[config.mk]
export PLATFORM = asap7
export DESIGN_NAME = la_lane_mux_wb
export DESIGN_NICKNAME = d
export VERILOG_FILES = /design/src/rtl/la_lane_mux_wb.sv
export SDC_FILE = /design/constraint.sdc
export NUM_CORES = 1
export LEC_CHECK = 0
export BUFFER_PORTS_ARGS = -buffer_cell BUFx3_ASAP7_75t_R
export CORE_AREA = 1.2 1.2 63.7 63.9
export CORNER = WC
export CTS_CLUSTER_DIAMETER = 25
export CTS_CLUSTER_SIZE = 8
export DETAILED_ROUTE_END_ITERATION = 10
export DIE_AREA = 0 0 64.9 65.1
export GPL_ROUTABILITY_DRIVEN = 0
export PLACE_DENSITY_LB_ADDON = 0.15
export RECOVER_POWER = 50
export SYNTH_ARGS = -nofsm -noshare
export SYNTH_HDL_FRONTEND = slang
export SYNTH_SLANG_ARGS = --single-unit
[constraint.sdc]
# times in ps, capacitances in fF
create_clock -name wb_clk_i -period 570 [get_ports wb_clk_i]
set_input_delay 28.5 -clock wb_clk_i [delete_from_list [all_inputs] [get_ports wb_clk_i]]
set_output_delay 28.5 -clock wb_clk_i [all_outputs]
set_load 2 [all_outputs]
[src/rtl/la_lane_mux_wb.sv]
// la_lane_mux_wb: Wishbone-controlled per-lane LA source selector with
// source-switch blanking and a snapshot of the registered LA word.
module la_lane_mux_wb #(
    parameter int          NUM_TEAMS    = 12,
    parameter int          LA_WIDTH     = 128,
    parameter int          LANE_WIDTH   = 32,
    parameter int          BLANK_CYCLES = 2,
    parameter logic [31:0] BASE_ADDR    = 32'h3000_0000
) (
    input  logic                wb_clk_i,
    input  logic                wb_rst_i,
    input  logic                wbs_stb_i,
    input  logic                wbs_cyc_i,
    input  logic                wbs_we_i,
    input  logic [3:0]          wbs_sel_i,
    input  logic [31:0]         wbs_adr_i,
    input  logic [31:0]         wbs_dat_i,
    output logic                wbs_ack_o,
    output logic [31:0]         wbs_dat_o,
    input  logic [LA_WIDTH-1:0] designs_la_data_out [NUM_TEAMS:0],
    output logic [LA_WIDTH-1:0] la_data_out
);
    localparam int SW = $clog2(NUM_TEAMS + 1);
    localparam int NL = LA_WIDTH / LANE_WIDTH;
    localparam int NS = LA_WIDTH / 32;
    localparam int BW = BLANK_CYCLES > 0 ? $clog2(BLANK_CYCLES + 1) : 1;
    localparam logic [BW-1:0] BLOAD = BW'(BLANK_CYCLES);

    logic                ack_q;
    logic [31:0]         dat_q, dat_d;
    logic                en_q, en_d, pend_q, pend_d, valid_q, valid_d;
    logic [LA_WIDTH-1:0] la_q, la_d, snap_q, snap_d;
    logic [SW-1:0]       sel_q [NL];
    logic [SW-1:0]       sel_d [NL];
    logic [BW-1:0]       blank_q [NL];
    logic [BW-1:0]       blank_d [NL];
    logic                req, hit, wr, wsel_ok, any_blank;
    logic [5:0]          w;
    logic [SW-1:0]       wsel;
    logic                unused_bits;

    assign req     = wbs_stb_i & wbs_cyc_i & ~ack_q;
    assign hit     = wbs_adr_i[31:8] == BASE_ADDR[31:8];
    assign w       = wbs_adr_i[7:2];
    assign wr      = req & hit & wbs_we_i & wbs_sel_i[0];
    assign wsel    = wbs_dat_i[SW-1:0];
    assign wsel_ok = wsel <= SW'(NUM_TEAMS);
    assign unused_bits = ^{wbs_sel_i[3:1], wbs_adr_i[1:0], wbs_dat_i, BASE_ADDR[7:0]};

    always_comb begin
        en_d      = en_q;
        pend_d    = 1'b0;
        valid_d   = pend_q ? 1'b1 : valid_q;
        any_blank = 1'b0;
        la_d      = '0;
        dat_d     = '0;
        if (wr && w == 6'd8) begin
            en_d    = wbs_dat_i[0];
            pend_d  = wbs_dat_i[1];
            valid_d = (wbs_dat_i[1] | wbs_dat_i[2]) ? 1'b0 : valid_d;
        end
        for (int i = 0; i < NL; i++) begin
            any_blank = any_blank | (blank_q[i] != '0);
            la_d[i*LANE_WIDTH +: LANE_WIDTH] = (en_q && blank_q[i] == '0) ?
                designs_la_data_out[sel_q[i]][i*LANE_WIDTH +: LANE_WIDTH] : '0;
            sel_d[i]   = sel_q[i];
            blank_d[i] = blank_q[i] != '0 ? blank_q[i] - BW'(1) : '0;
            // Only a real source change restarts the blank window
            if (wr && w == 6'(i) && wsel_ok && wsel != sel_q[i]) begin
                sel_d[i]   = wsel;
                blank_d[i] = BLOAD;
            end
            dat_d = (w == 6'(i)) ? 32'(sel_q[i]) : dat_d;
        end
        for (int k = 0; k < NS; k++)
            dat_d = (w == 6'(16 + k)) ? snap_q[k*32 +: 32] : dat_d;
        dat_d  = (w == 6'd8) ? {31'b0, en_q} : dat_d;
        dat_d  = (w == 6'd9) ? {30'b0, any_blank, valid_q} : dat_d;
        dat_d  = (req && hit && !wbs_we_i) ? dat_d : '0;
        snap_d = pend_q ? la_d : snap_q;
    end

    always_ff @(posedge wb_clk_i) begin
        if (wb_rst_i) begin
            ack_q   <= 1'b0;
            dat_q   <= '0;
            en_q    <= 1'b1;
            pend_q  <= 1'b0;
            valid_q <= 1'b0;
            la_q    <= '0;
            snap_q  <= '0;
            for (int i = 0; i < NL; i++) begin
                sel_q[i]   <= '0;
                blank_q[i] <= '0;
            end
        end else begin
            ack_q   <= req;
            dat_q   <= dat_d;
            en_q    <= en_d;
            pend_q  <= pend_d;
            valid_q <= valid_d;
            la_q    <= la_d;
            snap_q  <= snap_d;
            for (int i = 0; i < NL; i++) begin
                sel_q[i]   <= sel_d[i];
                blank_q[i] <= blank_d[i];
            end
        end
    end

    assign wbs_ack_o   = ack_q;
    assign wbs_dat_o   = dat_q;
    assign la_data_out = la_q;
endmodule

Yosys cells after proc, flatten, opt, wreduce, memory -nomap -nowiden
Memory sizes are Yosys's and may differ from the RTL's.
Cells that the tools add are included.
{ "word_totals": {"memories": 2, "output_inout_bits": 161, "inputBits": 1737, "mem_bits_rw": 24, "wordCells": 133, "ff_bits": 292} }
{ "op_classes": {"n_addsub": 4, "n_reduce_logical": 32, "n_lt_le_gt_ge": 5, "n_bitwise": 20, "muxes": 48, "eq_ne": 14} }
{ "mem_list": {"columns": ["memory", "words", "word_bits", "rd", "rd_ports_with_merged_regs", "write_ports", "line", "text"], "rows": [
  ["sel_q", 4, 4, 4, 0, 4, "33", "logic [SW-1:0] sel_q [NL];"],
  ["blank_q", 4, 2, 4, 0, 4, "35", "logic [BW-1:0] blank_q [NL];"]
]} }
{ "op_table": {"columns": ["op", "count"], "rows": [
  ["$bmux 128 s4", 4],
  ["$mux 32", 9],
  ["$mux 128", 1],
  ["$mux 96", 1],
  ["$mux 64", 1],
  ["$mux 4", 12],
  ["$mux 2", 14],
  ["$eq 24x22->1 const B", 1],
  ["$eq 6x5->1 const B", 4],
  ["$lt 4x5->1 const B", 4],
  ["$logic_and 1x1->1", 19],
  ["$ne 4x4->1", 4],
  ["$eq 6x2->1 const B", 2],
  ["$eq 6x4->1 const B", 2],
  ["$or 1x1->1", 12],
  ["$logic_not 2->1", 4],
  ["$reduce_bool 2->1", 4],
  ["$sub 2x1->2 const B", 4],
  ["$eq 6x1->1 const B", 1],
  ["$logic_not 6->1", 1],
  ["$mux 1", 6],
  ["$and 1x1->1", 5],
  ["$le 4x4->1 const B", 1],
  ["$reduce_or 2->1", 2],
  ["other kinds (3)", 5]
]} }

Depth between registers and ports, before layout
Gate-level depths: netlist of the first run.
{ "depth": {"depth_word": 11, "mapped_depth": 8, "mapped_depth_nobuf": 5} }

Worst setup path before layout of the first run
Ideal clock, no wire load.
{ "synth_path": {"path_type": "register -> register", "from": "memory sel_q[2][0] in the netlist's numbering", "to": "memory blank_q[2][0] in the netlist's numbering", "synth_period_minus_slack_ps": 431.4, "required_ps": 540.0, "setup_ps": 30.0, "arrival_ps": 401.3, "n_path_buf": 2, "setup_slack_ps": 138.6, "path_stages_with_launch": 8, "path_cell_list": "DFFHQNx1 -> BUFx3 -> BUFx2 -> XNOR2x2 -> OR4x1 -> AND2x2 -> NAND3x1 -> AND4x1"} }
{ "synth_lines": {"columns": ["element", "line"], "rows": [
  ["start: declaration", "33"],
  ["end: declaration", "35"]
]} }

==> metrics.md, run 1 <==
| Metric | Value |
|---|---|
| Status | complete, no violations |
| Die width | 64.90 um |
| Clock buffer count from CTS | 45 |
| Via count | 52.24k |
| Mapped Area | 452.0 sq um |
| Data arrival, critical path | 659 ps |
| DR WL M4 | 4159 um |
| I/O Pins | 1898 |
| M3 Use GR | 0.1677 |
| M2 wire length | 14190 um |
| Power Internal | 1.524 mW |
| Post-synthesis cell count | 4022 |
| M4 Track Usage GR | 0.05291 |
| Largest family of logic cells by synthesized area | compound AO/OA/AOI/OAI gates |
| Initial drt markers | 1069 |
| Asr flop ratio synth | 0 |
| WL per Instance | 5.150 um |
| Clock share of power | 0.457 |
| H-tree levels | 2 |
| GRT overflow | 0 |
| Total Power | 1.988 mW |
| Synth cell types | 38 |
| Clock latency on the worst-skew pair | 136 ps |
| Pwr dens | 2892 mW/mm^2 |
| Vias/cell | 7.431 |
| Complex-gate fraction of the synthesized area | 0.4468 |
| Seq/Total Area, Yosys | 0.2038 |
| Initial Util | 0.1161 |
| Antenna-violating nets left | 0 |
| Largest net degree at the start of global routing | 79 |
| First-pass GRT wire length | 45260 um |
| Setup slack, reg-to-reg | 14 ps |
| Fin crit period | 555.6 ps |
| End-of-flow core utilization | 0.1766 |
| Yosys Warn Count | 1 |
| Mapped Avg Cell Area | 0.1124 sq um |
| Post-detail-place hpwl | 31380 um |
| Worst setup EP type | flip-flop |
| Max_cap viols | 0 |
| Synth Net Count | 5759 |
| Worst-Margin Slew | 224.9 ps |
| Top_reg_cell synth | DFFHQNx1 |
| Peak VDD IR | 1.881 mV |
| ANT cells | 0 |
| CTS tree | built |
| Clock-pin slew on the worst setup and hold paths | 17 ps |
| Layout cell share with drive strength beyond 1 | 0.6522 |
| Max Buffers Root-to-Sink | 3 |
| Critical path class | reg -> reg |
| Setup-failing EPs final | 0 |
| Psw | 0.4551 mW |
| RSZ-0062 raised after global routing | true |
| Most common cell after layout, fill and taps aside | BUFx3 |
| Die ar. | 0.004225 sq mm |
| Remaining DRCs | 0 |
| Hold Path Class | in -> reg |
| FP Rows | 231 |
| Startpoint Class | flip-flop |
| M2 Track Usage GR | 0.2111 |
| P_leak | 9221 nW |
| Post-route clock skew | 20.65 ps |
| Core ar. | 0.003893 sq mm |
| Adder-Cell Fraction of Synth Area | 0 |
| # fillers | 17.23k |
| DR pass1 iterations | 6 |
| Layout area overhead | 52.10% |
| Worst-path maximum fanout | 20 |
| Max Freq | 1800 MHz |
| CP Data Required Time | 673 ps |
| # port buffers | 1864 |
| Hold Fails Final Rpt | 0 |
| Slew Viols, Final | 0 |
| Die Ht | 65.10 um |
| Final instance count without filler cells | 7030 |
| Nets | 8060 |
| Period utilization | 0.9748 |
| Reg power frac | 0.269 |
| Switching share of power | 0.2289 |
| Root buffer cell | BUFx16f |
| XOR/XNOR share of the synthesized area | 0.005677 |
| Placed Cells | 6372 |
| Most frequent cells in the layout | 1733 x BUFx3, 891 x AND2x2, 848 x BUFx2 |
| Register bit total from synthesis | 316 |
| GRT Total Usage | 0.09792 |
| M3 Wirelength | 14420 um |
| Combinational power share | 0.274 |
| Number of global-route vias before repair | 47.83k |
| Layer with the highest usage | M2 |
| Total wire length | 36210 um |
| Slew Limit Headroom | 0.2971 |
| Sink Count | 316 |
| Simple-gate portion of the synthesized area | 0.2493 |
repair_timing:
item | CTS | global route
resized for setup | 0 | 9
endpoints found under the hold margin | 256 | 0
hold buffers | 590 | 0
endpoints found under the setup margin | 0 | 13
setup buffers | 0 | 9
synthesized netlist by cell type, types with 4 or more instances:
library cell	number	share of area
AND2x2	891	0.17
AO21x1	752	0.15
BUFx2	379	0.061
INVx1	330	0.032
DFFHQNx1	316	0.20
AO221x1	236	0.076
OA21x2	201	0.045
OAI22x1	184	0.059
OA211x2	154	0.040
NAND2x1	132	0.026
NOR2x1	93	0.018
AND3x1	81	0.016
AO31x2	70	0.036
AO211x2	58	0.030
AND4x1	17	0.0038
OAI21x1	17	0.0044
AOI22x1	16	0.0052
OR3x1	14	0.0027
OR4x1	14	0.0032
XNOR2x2	12	0.0043
OR2x2	9	0.0017
OR4x2	6	0.0015
AO32x1	5	0.0013
AOI221x1	4	0.0018
BUFx3	4	0.00077
NAND3x1	4	0.0014
XOR2x2	4	0.0014
power groups by stage:
stage          Clock [mW]  Combinational [mW]  Sequential [mW]
2_1_floorplan           0               0.212            0.545
3_3_place_gp            0               0.502            0.549
3_5_place_dp            0               0.501            0.549
4_1_cts             0.928               0.556            0.535
5_1_grt             0.953               0.571            0.535
6_report            0.908               0.545            0.535
kinds of logic (layout without fill, tap and decap cells):
kind of cell	count (synthesis)	count (layout)
buffers and inverters	715	3028
AND/OR/NAND/NOR	1271	1271
AO/OA/AOI/OAI	1704	1704
flip-flops	316	316
XOR/XNOR	16	16
through the flow:
step                hold slack [ps]  cell area (sq um)  worst slack (ps)  setup TNS (ps)
floorplan                     64.03              452.0             138.6               0
global placement              75.01              625.1             38.43               0
detailed placement            74.68              625.1             39.37               0
CTS                         0.05070              689.0             4.723               0
global route                  8.149              687.5            -3.330          -5.253
finish                        19.70              687.5             14.37               0
cell type report:
type / instances / area (sq um) / share of cell area
clock buffers: 57 / 20.70 / 0.03011
clock inverters: 2 / 0.2187 / 0.0003181
inverters: 330 / 14.70 / 0.02138
repair buffers: 2639 / 222.0 / 0.3228
well taps: 695 / 20.27 / 0.02948
multi-input cells: 2991 / 317.3 / 0.4615
flip-flops and latches: 316 / 92.42 / 0.1344
layer usage:
| layer | up-vias | part of all wire |
|---|---|---|
| M6 | 4 | 0.00075 |
| M4 | 1312 | 0.11 |
| M5 | 10 | 0.094 |
| M7 | - | 0 |
| M3 | 3748 | 0.40 |
| M1 | 18840 | - |
| M2 | 28330 | 0.39 |
worst paths after layout:
| path | from | end | cells after the start |
|---|---|---|---|
| min | designs_la_data_out[221] | snap_q[93]$_SDFFE_PP0P_ | 5 |
| max | sel_q[0][1]$_SDFFE_PP0P_ | snap_q[24]$_SDFFE_PP0P_ | 9 |
| max reg2reg | sel_q[0][1]$_SDFFE_PP0P_ | snap_q[24]$_SDFFE_PP0P_ | 9 |
| min reg2reg | snap_q[125]$_SDFFE_PP0P_ | snap_q[125]$_SDFFE_PP0P_ | 1 |
flip-flops by register name, summed over array words and instances (netlist names):
signal	count
snap_q	128
pend_q	1
wbs_dat_o	32
wbs_ack_o	1
sel_q	16
blank_q	8
en_q	1
la_data_out	128
valid_q	1
critical path, stage by stage, from the launching register on:
cell and delay [ps]:
DFFHQNx2 124, BUFx2 70, NOR2x1 20, BUFx4 70, AOI22x1 34, BUFx2 37, OA211x2 65, BUFx2 43
OAI22x1 21, BUFx2 34
(Power assumes the default switching activity.)
==> run 2: changes to the inputs <==
--- a/config.mk
+++ b/config.mk
@@ -13,8 +13,8 @@
 export DETAILED_ROUTE_END_ITERATION = 10
 export DIE_AREA = 0 0 64.9 65.1
 export GPL_ROUTABILITY_DRIVEN = 0
-export PLACE_DENSITY_LB_ADDON = 0.15
 export RECOVER_POWER = 50
+export SKIP_LAST_GASP = 1
 export SYNTH_ARGS = -nofsm -noshare
 export SYNTH_HDL_FRONTEND = slang
 export SYNTH_SLANG_ARGS = --single-unit
==> run 2 against run 1 <==
Against the previous run: the run now ends with setup timing unresolved; design area increased by 1.6%; combinational power up 3%; first-iteration DRC count increased by 17%; worst hold slack got worse by 6.9 ps; clock skew down 2.1 ps; count of clock-buffer cells in the layout grew 8; power grew 2.0%; worst setup slack worse by 19 ps; via count grew 3.4%; global-route usage rose by 0.48 points; critical endpoint is now snap_q[74]$_SDFFE_PP0P_; largest power group unchanged.
==> metrics.md, run 2 (synthesized netlist as in run 1, its figures left out) <==
| Metric | Value |
|---|---|
| Initial drt markers | 1256 |
| Via count | 54.01k |
| Max_cap viols | 0 |
| GRT overflow | 0 |
| Max Buffers Root-to-Sink | 3 |
| Setup slack, reg-to-reg | -4 ps |
| Hold Path Class | in -> reg |
| Peak VDD IR | 2.407 mV |
| Critical path launch point | sel_q[2][0]$_SDFFE_PP0P_ |
| Most frequent cells in the layout | 1748 x BUFx3, 1002 x BUFx2, 883 x AND2x2 |
| Worst-path maximum fanout | 59 |
| Power Internal | 1.543 mW |
| Slew Limit Headroom | 0.1589 |
| Total Power | 2.027 mW |
| Register area | 92.50 sq um |
| WL per Instance | 5.300 um |
| Remaining DRCs | 0 |
| Startpoint Class | flip-flop |
| Post-route clock skew | 18.57 ps |
| Total negative slack | -4.455 ps |
| M3 Wirelength | 15230 um |
| Clock-pin slew on the worst setup and hold paths | 17 ps |
| Layout area overhead | 54.57% |
| Die ar. | 0.004225 sq mm |
| Critical path class | reg -> reg |
| Setup ws final | -4.455 ps |
| Largest net degree at the start of global routing | 82 |
| First-pass GRT wire length | 46600 um |
| Fin Hold WS | 12.75 ps |
| Worst setup EP type | flip-flop |
| Period utilization | 1.008 |
| Clock share of power | 0.459 |
| RR Endpoint | snap_q[74]$_SDFFE_PP0P_ |
| RSZ-0062 raised after global routing | true |
| Post-route cell area | 698.7 sq um |
| H-tree levels | 2 |
| Core ar. | 0.003893 sq mm |
| # fillers | 16.46k |
| Reg power frac | 0.263 |
| Most common cell after layout, fill and taps aside | BUFx3 |
| Hold Fails Final Rpt | 0 |
| Final instance count without filler cells | 7180 |
| Vias/cell | 7.522 |
| P_leak | 9377 nW |
| Pwr dens | 2902 mW/mm^2 |
| CTS tree | built |
| Setup-failing EPs final | 1 |
| Sink Count | 316 |
| Area after DPL | 624.0 sq um |
| DR pass1 iterations | 7 |
| Clock latency on the worst-skew pair | 141 ps |
| Psw | 0.4746 mW |
| Number of global-route vias before repair | 47.64k |
| Root buffer cell | BUFx16f |
| Die Ht | 65.10 um |
| FP Rows | 231 |
| M2 wire length | 13370 um |
| Placed Cells | 6368 |
| Layout cell share with drive strength beyond 1 | 0.6609 |
| Post-detail-place hpwl | 33750 um |
| Initial Util | 0.1161 |
| Fin crit period | 574.5 ps |
| I/O Pins | 1898 |
| Antenna-violating nets left | 0 |
| GRT Total Usage | 0.1027 |
| Data arrival, critical path | 700 ps |
| # port buffers | 1864 |
| Max Freq | 1741 MHz |
| Reg2Reg Depth | 11 |
| Failing checks | setup timing |
| Nets | 8201 |
| Area occupied by multi-input gates | 317.7 sq um |
| Status | finished with violations |
| Worst-Margin Slew | 269.2 ps |
| Total wire length | 38060 um |
| FF-to-FF Start | sel_q[2][0]$_SDFFE_PP0P_ |
| Clock buffer count from CTS | 45 |
| Slew Viols, Final | 0 |
| Switching share of power | 0.2341 |
| Critical Path End | snap_q[74]$_SDFFE_PP0P_ |
| Die width | 64.90 um |
| DR WL M4 | 6073 um |
| Combinational power share | 0.278 |
| CP Data Required Time | 696 ps |
| ANT cells | 0 |
==> run 2: repair_timing <==
item	in CTS	in global routing
endpoints found under the hold margin	267	0
setup endpoints to repair	0	51
hold buffers	740	0
resized for setup	0	23
setup buffers	0	4
==> run 2: power by group through the flow <==
stage               Combinational, mW  Clock, mW  Sequential (mW)
floorplan                       0.212          0            0.545
global placement                0.503          0            0.548
detailed placement              0.504          0            0.548
CTS                             0.569      0.946            0.534
global route                    0.585      0.970            0.534
finish                          0.564      0.930            0.534
==> run 2: area by class of cell <==
type / count / area share
repair buffers: 2780 / 0.3313
clock inverters: 3 / 0.001294
well taps: 695 / 0.02900
clock buffers: 65 / 0.03028
inverters: 330 / 0.02110
multi-input cells: 2991 / 0.4547
flip-flops and latches: 316 / 0.1324
==> run 2: critical path, stage by stage, from the launching register on <==
cell      delay [ps]
DFFHQNx3         133
BUFx12f           49
BUFx12f           43
AND2x2            56
AO21x1            33
BUFx2             29
AO221x1           42
BUFx2             34
OAI22x1           18
BUFx2             33
OAI22x1           16
BUFx2             39
==> run 2: worst min-delay path by stage <==
stage	from	to	slack [ps]	depth (start not counted)
after floorplan	wbs_we_i	pend_q$_SDFF_PP0_	64	2
after global placement	snap_q[115]$_SDFFE_PP0P_	snap_q[115]$_SDFFE_PP0P_	81	1
after detailed placement	snap_q[100]$_SDFFE_PP0P_	snap_q[100]$_SDFFE_PP0P_	81	1
after CTS	designs_la_data_out[133]	snap_q[5]$_SDFFE_PP0P_	0.007	6
after global routing	designs_la_data_out[875]	la_data_out[107]$_SDFF_PP0_	10	5
final	designs_la_data_out[1023]	la_data_out[127]$_SDFF_PP0_	13	4
==> run 2: stage by stage <==
| step | utilization | setup slack [ps] |
|---|---|---|
| 2_1_floorplan | - | 138.6 |
| 3_5_place_dp | 0.1603 | 36.34 |
| 5_1_grt | 0.1795 | -2.525 |
| 4_1_cts | 0.1798 | 2.011 |
| 6_report | 0.1795 | -4.455 |
| 3_3_place_gp | 0.1603 | 37.34 |
==> run 2: routing by layer <==
layer  part of all wire  track usage
M2                 0.35       0.2095
M3                 0.40       0.1765
M4                 0.16      0.07115
M5                0.087      0.05271
M6               0.0018     0.001765
M7              0.00021            0
==> run 3: changes to the inputs <==
==> constraint.sdc (replaced) <==
# times in ps, capacitances in fF
create_clock -name wb_clk_i -period 630 [get_ports wb_clk_i]
set_input_delay 31.5 -clock wb_clk_i [delete_from_list [all_inputs] [get_ports wb_clk_i]]
set_output_delay 31.5 -clock wb_clk_i [all_outputs]
set_load 2 [all_outputs]
==> run 3 against run 2 <==
Against the previous run: the run now ends clean; sequential share of layout area increased by 0.54 points; largest cell class unchanged; maximum frequency decreased by 7.1%; register-to-register slack improved by 16 ps; largest power group unchanged; wire length decreased by 0.76%; via count decreased by 3.9%; die area unchanged; count of clock-buffer cells in the layout increased by 2; clock power decreased by 7.6%.
==> metrics.md, run 3 (synthesized netlist as in run 1, its figures left out) <==
| Metric | Value |
|---|---|
| DR pass1 iterations | 5 |
| Placed Cells | 6333 |
| Fin Hold WS | 14.98 ps |
| Place WS | 77.96 ps |
| Status | complete, no violations |
| Max_cap viols | 0 |
| GRT overflow | 0 |
| Hold Path Class | in -> reg |
| Clock share of power | 0.469 |
| Post-route clock skew | 14.39 ps |
| H-tree levels | 2 |
| Cell depth of the worst hold path | 4 |
| ANT cells | 0 |
| WL per Instance | 5.538 um |
| Antenna-violating nets left | 0 |
| Most frequent cells in the layout | 1728 x BUFx3, 891 x AND2x2, 752 x AO21x1 |
| Area after DPL | 621.1 sq um |
| CTS tree | built |
| Worst setup EP type | flip-flop |
| Sink Count | 316 |
| Total wire length | 37770 um |
| # port buffers | 1864 |
| Peak VDD IR | 1.907 mV |
| Via count | 51.92k |
| Slew Viols, Final | 0 |
| CTS-repair resized insts | 0 |
| End-of-flow core utilization | 0.1724 |
| Setup-failing EPs final | 0 |
| Largest net degree at the start of global routing | 94 |
| Startpoint Class | flip-flop |
| # fillers | 16.20k |
| Data arrival, critical path | 740 ps |
| Period utilization | 0.9815 |
| Max Freq | 1617 MHz |
| Number of global-route vias before repair | 45.38k |
| Most common cell after layout, fill and taps aside | BUFx3 |
| Max Buffers Root-to-Sink | 3 |
| Hold path startpoint | designs_la_data_out[969] |
| Post-route cell area | 671.2 sq um |
| Vias/cell | 7.614 |
| Remaining DRCs | 0 |
| FF-to-FF Start | sel_q[2][0]$_SDFFE_PP0P_ |
| Clock latency on the worst-skew pair | 135 ps |
| Reg2Reg Depth | 8 |
| P_leak | 8886 nW |
| Setup ws final | 11.65 ps |
| Root buffer cell | BUFx16f |
| Power Internal | 1.402 mW |
| Slew Limit Headroom | 0.1553 |
| Layout cell share with drive strength beyond 1 | 0.6408 |
| Hold Fails Final Rpt | 0 |
| Register area | 92.47 sq um |
| Critical path class | reg -> reg |
| Psw | 0.4202 mW |
| Area occupied by multi-input gates | 317.2 sq um |
| Pwr dens | 2728 mW/mm^2 |
| Worst-Margin Slew | 270.3 ps |
| Die width | 64.90 um |
| Post-CTS Repair Setup Buffers | 0 |
| Die ar. | 0.004225 sq mm |
| Clock buffer count from CTS | 46 |
| Post-detail-place hpwl | 33530 um |
| Layout area overhead | 48.49% |
| Initial Util | 0.1161 |
| Fin crit period | 618.4 ps |
| Core ar. | 0.003893 sq mm |
| CP Data Required Time | 752 ps |
| Worst-path maximum fanout | 61 |
| First-pass GRT wire length | 45910 um |
| Total negative slack | 0 ps |
| Final instance count without filler cells | 6819 |
| M3 Wirelength | 15180 um |
| I/O Pins | 1898 |
| Reg power frac | 0.264 |
| RR Endpoint | la_data_out[74]$_SDFF_PP0_ |
| RSZ-0062 raised after global routing | false |
| Initial drt markers | 1258 |
| Setup slack, reg-to-reg | 12 ps |
| Switching share of power | 0.2295 |
| DR WL M4 | 5987 um |
| Nets | 7839 |
| Total Power | 1.831 mW |
| GRT Total Usage | 0.1017 |
| M2 wire length | 13370 um |
| Worst Hold Path EP | snap_q[73]$_SDFFE_PP0P_ |
| FP Rows | 231 |
| Die Ht | 65.10 um |
| Clock-pin slew on the worst setup and hold paths | 18 ps |
| Combinational power share | 0.267 |
[run 3: changes by cell type in the layout (fill, tap and decap cells not counted), sizes merged]
cell	delta
CKINVDC	-2
BUF	-361
INV	+2
[run 3: critical path, cell delays in order (launching register included)]
cell and delay [ps]:
DFFHQNx3 129, BUFx2 104, BUFx6f 78, AND2x2 57
AO21x1 33, AO221x1 60, BUFx2 39, OA21x2 36
BUFx2 28
[run 3: final cells by class]
type                    count  share of cell area
repair buffers           2417              0.3042
clock buffers              67             0.03282
clock inverters             3           0.0004344
multi-input cells        2991              0.4726
inverters                 330             0.02194
well taps                 695             0.03019
flip-flops and latches    316              0.1378
[run 3: per-layer routing]
layer / global-route usage / part of all wire
M7: 0 / 0
M6: 0.002743 / 0.0029
M5: 0.04910 / 0.082
M4: 0.07115 / 0.16
M3: 0.1753 / 0.40
M2: 0.2083 / 0.35
[run 3: how the worst max path moves through the flow]
| stage | startpoint | endpoint | slack [ps] | cells after the start |
|---|---|---|---|---|
| after floorplan | sel_q[2][0]$_SDFFE_PP0P_ | blank_q[2][0]$_SDFF_PP0_ | 199 | 7 |
| after global placement | sel_q[3][0]$_SDFFE_PP0P_ | la_data_out[100]$_SDFF_PP0_ | 76 | 5 |
| after detailed placement | sel_q[3][0]$_SDFFE_PP0P_ | la_data_out[100]$_SDFF_PP0_ | 78 | 5 |
| after CTS | sel_q[3][0]$_SDFFE_PP0P_ | la_data_out[114]$_SDFF_PP0_ | 43 | 7 |
| after global routing | sel_q[2][0]$_SDFFE_PP0P_ | la_data_out[80]$_SDFF_PP0_ | 9 | 8 |
| final | sel_q[2][0]$_SDFFE_PP0P_ | la_data_out[74]$_SDFF_PP0_ | 12 | 8 |
[run 3: timing repair]
item                       4_1_cts  5_1_grt
hold endpoints to repair       238        0
setup endpoints to repair        0        0
hold buffers                   416        0
[run 3: power by group through the flow]
stage | combinational, mW | sequential (mW) | clock [mW]
CTS | 0.495 | 0.484 | 0.875
global placement | 0.457 | 0.497 | 0
global route | 0.508 | 0.484 | 0.897
finish | 0.488 | 0.484 | 0.859
floorplan | 0.192 | 0.494 | 0
detailed placement | 0.458 | 0.496 | 0
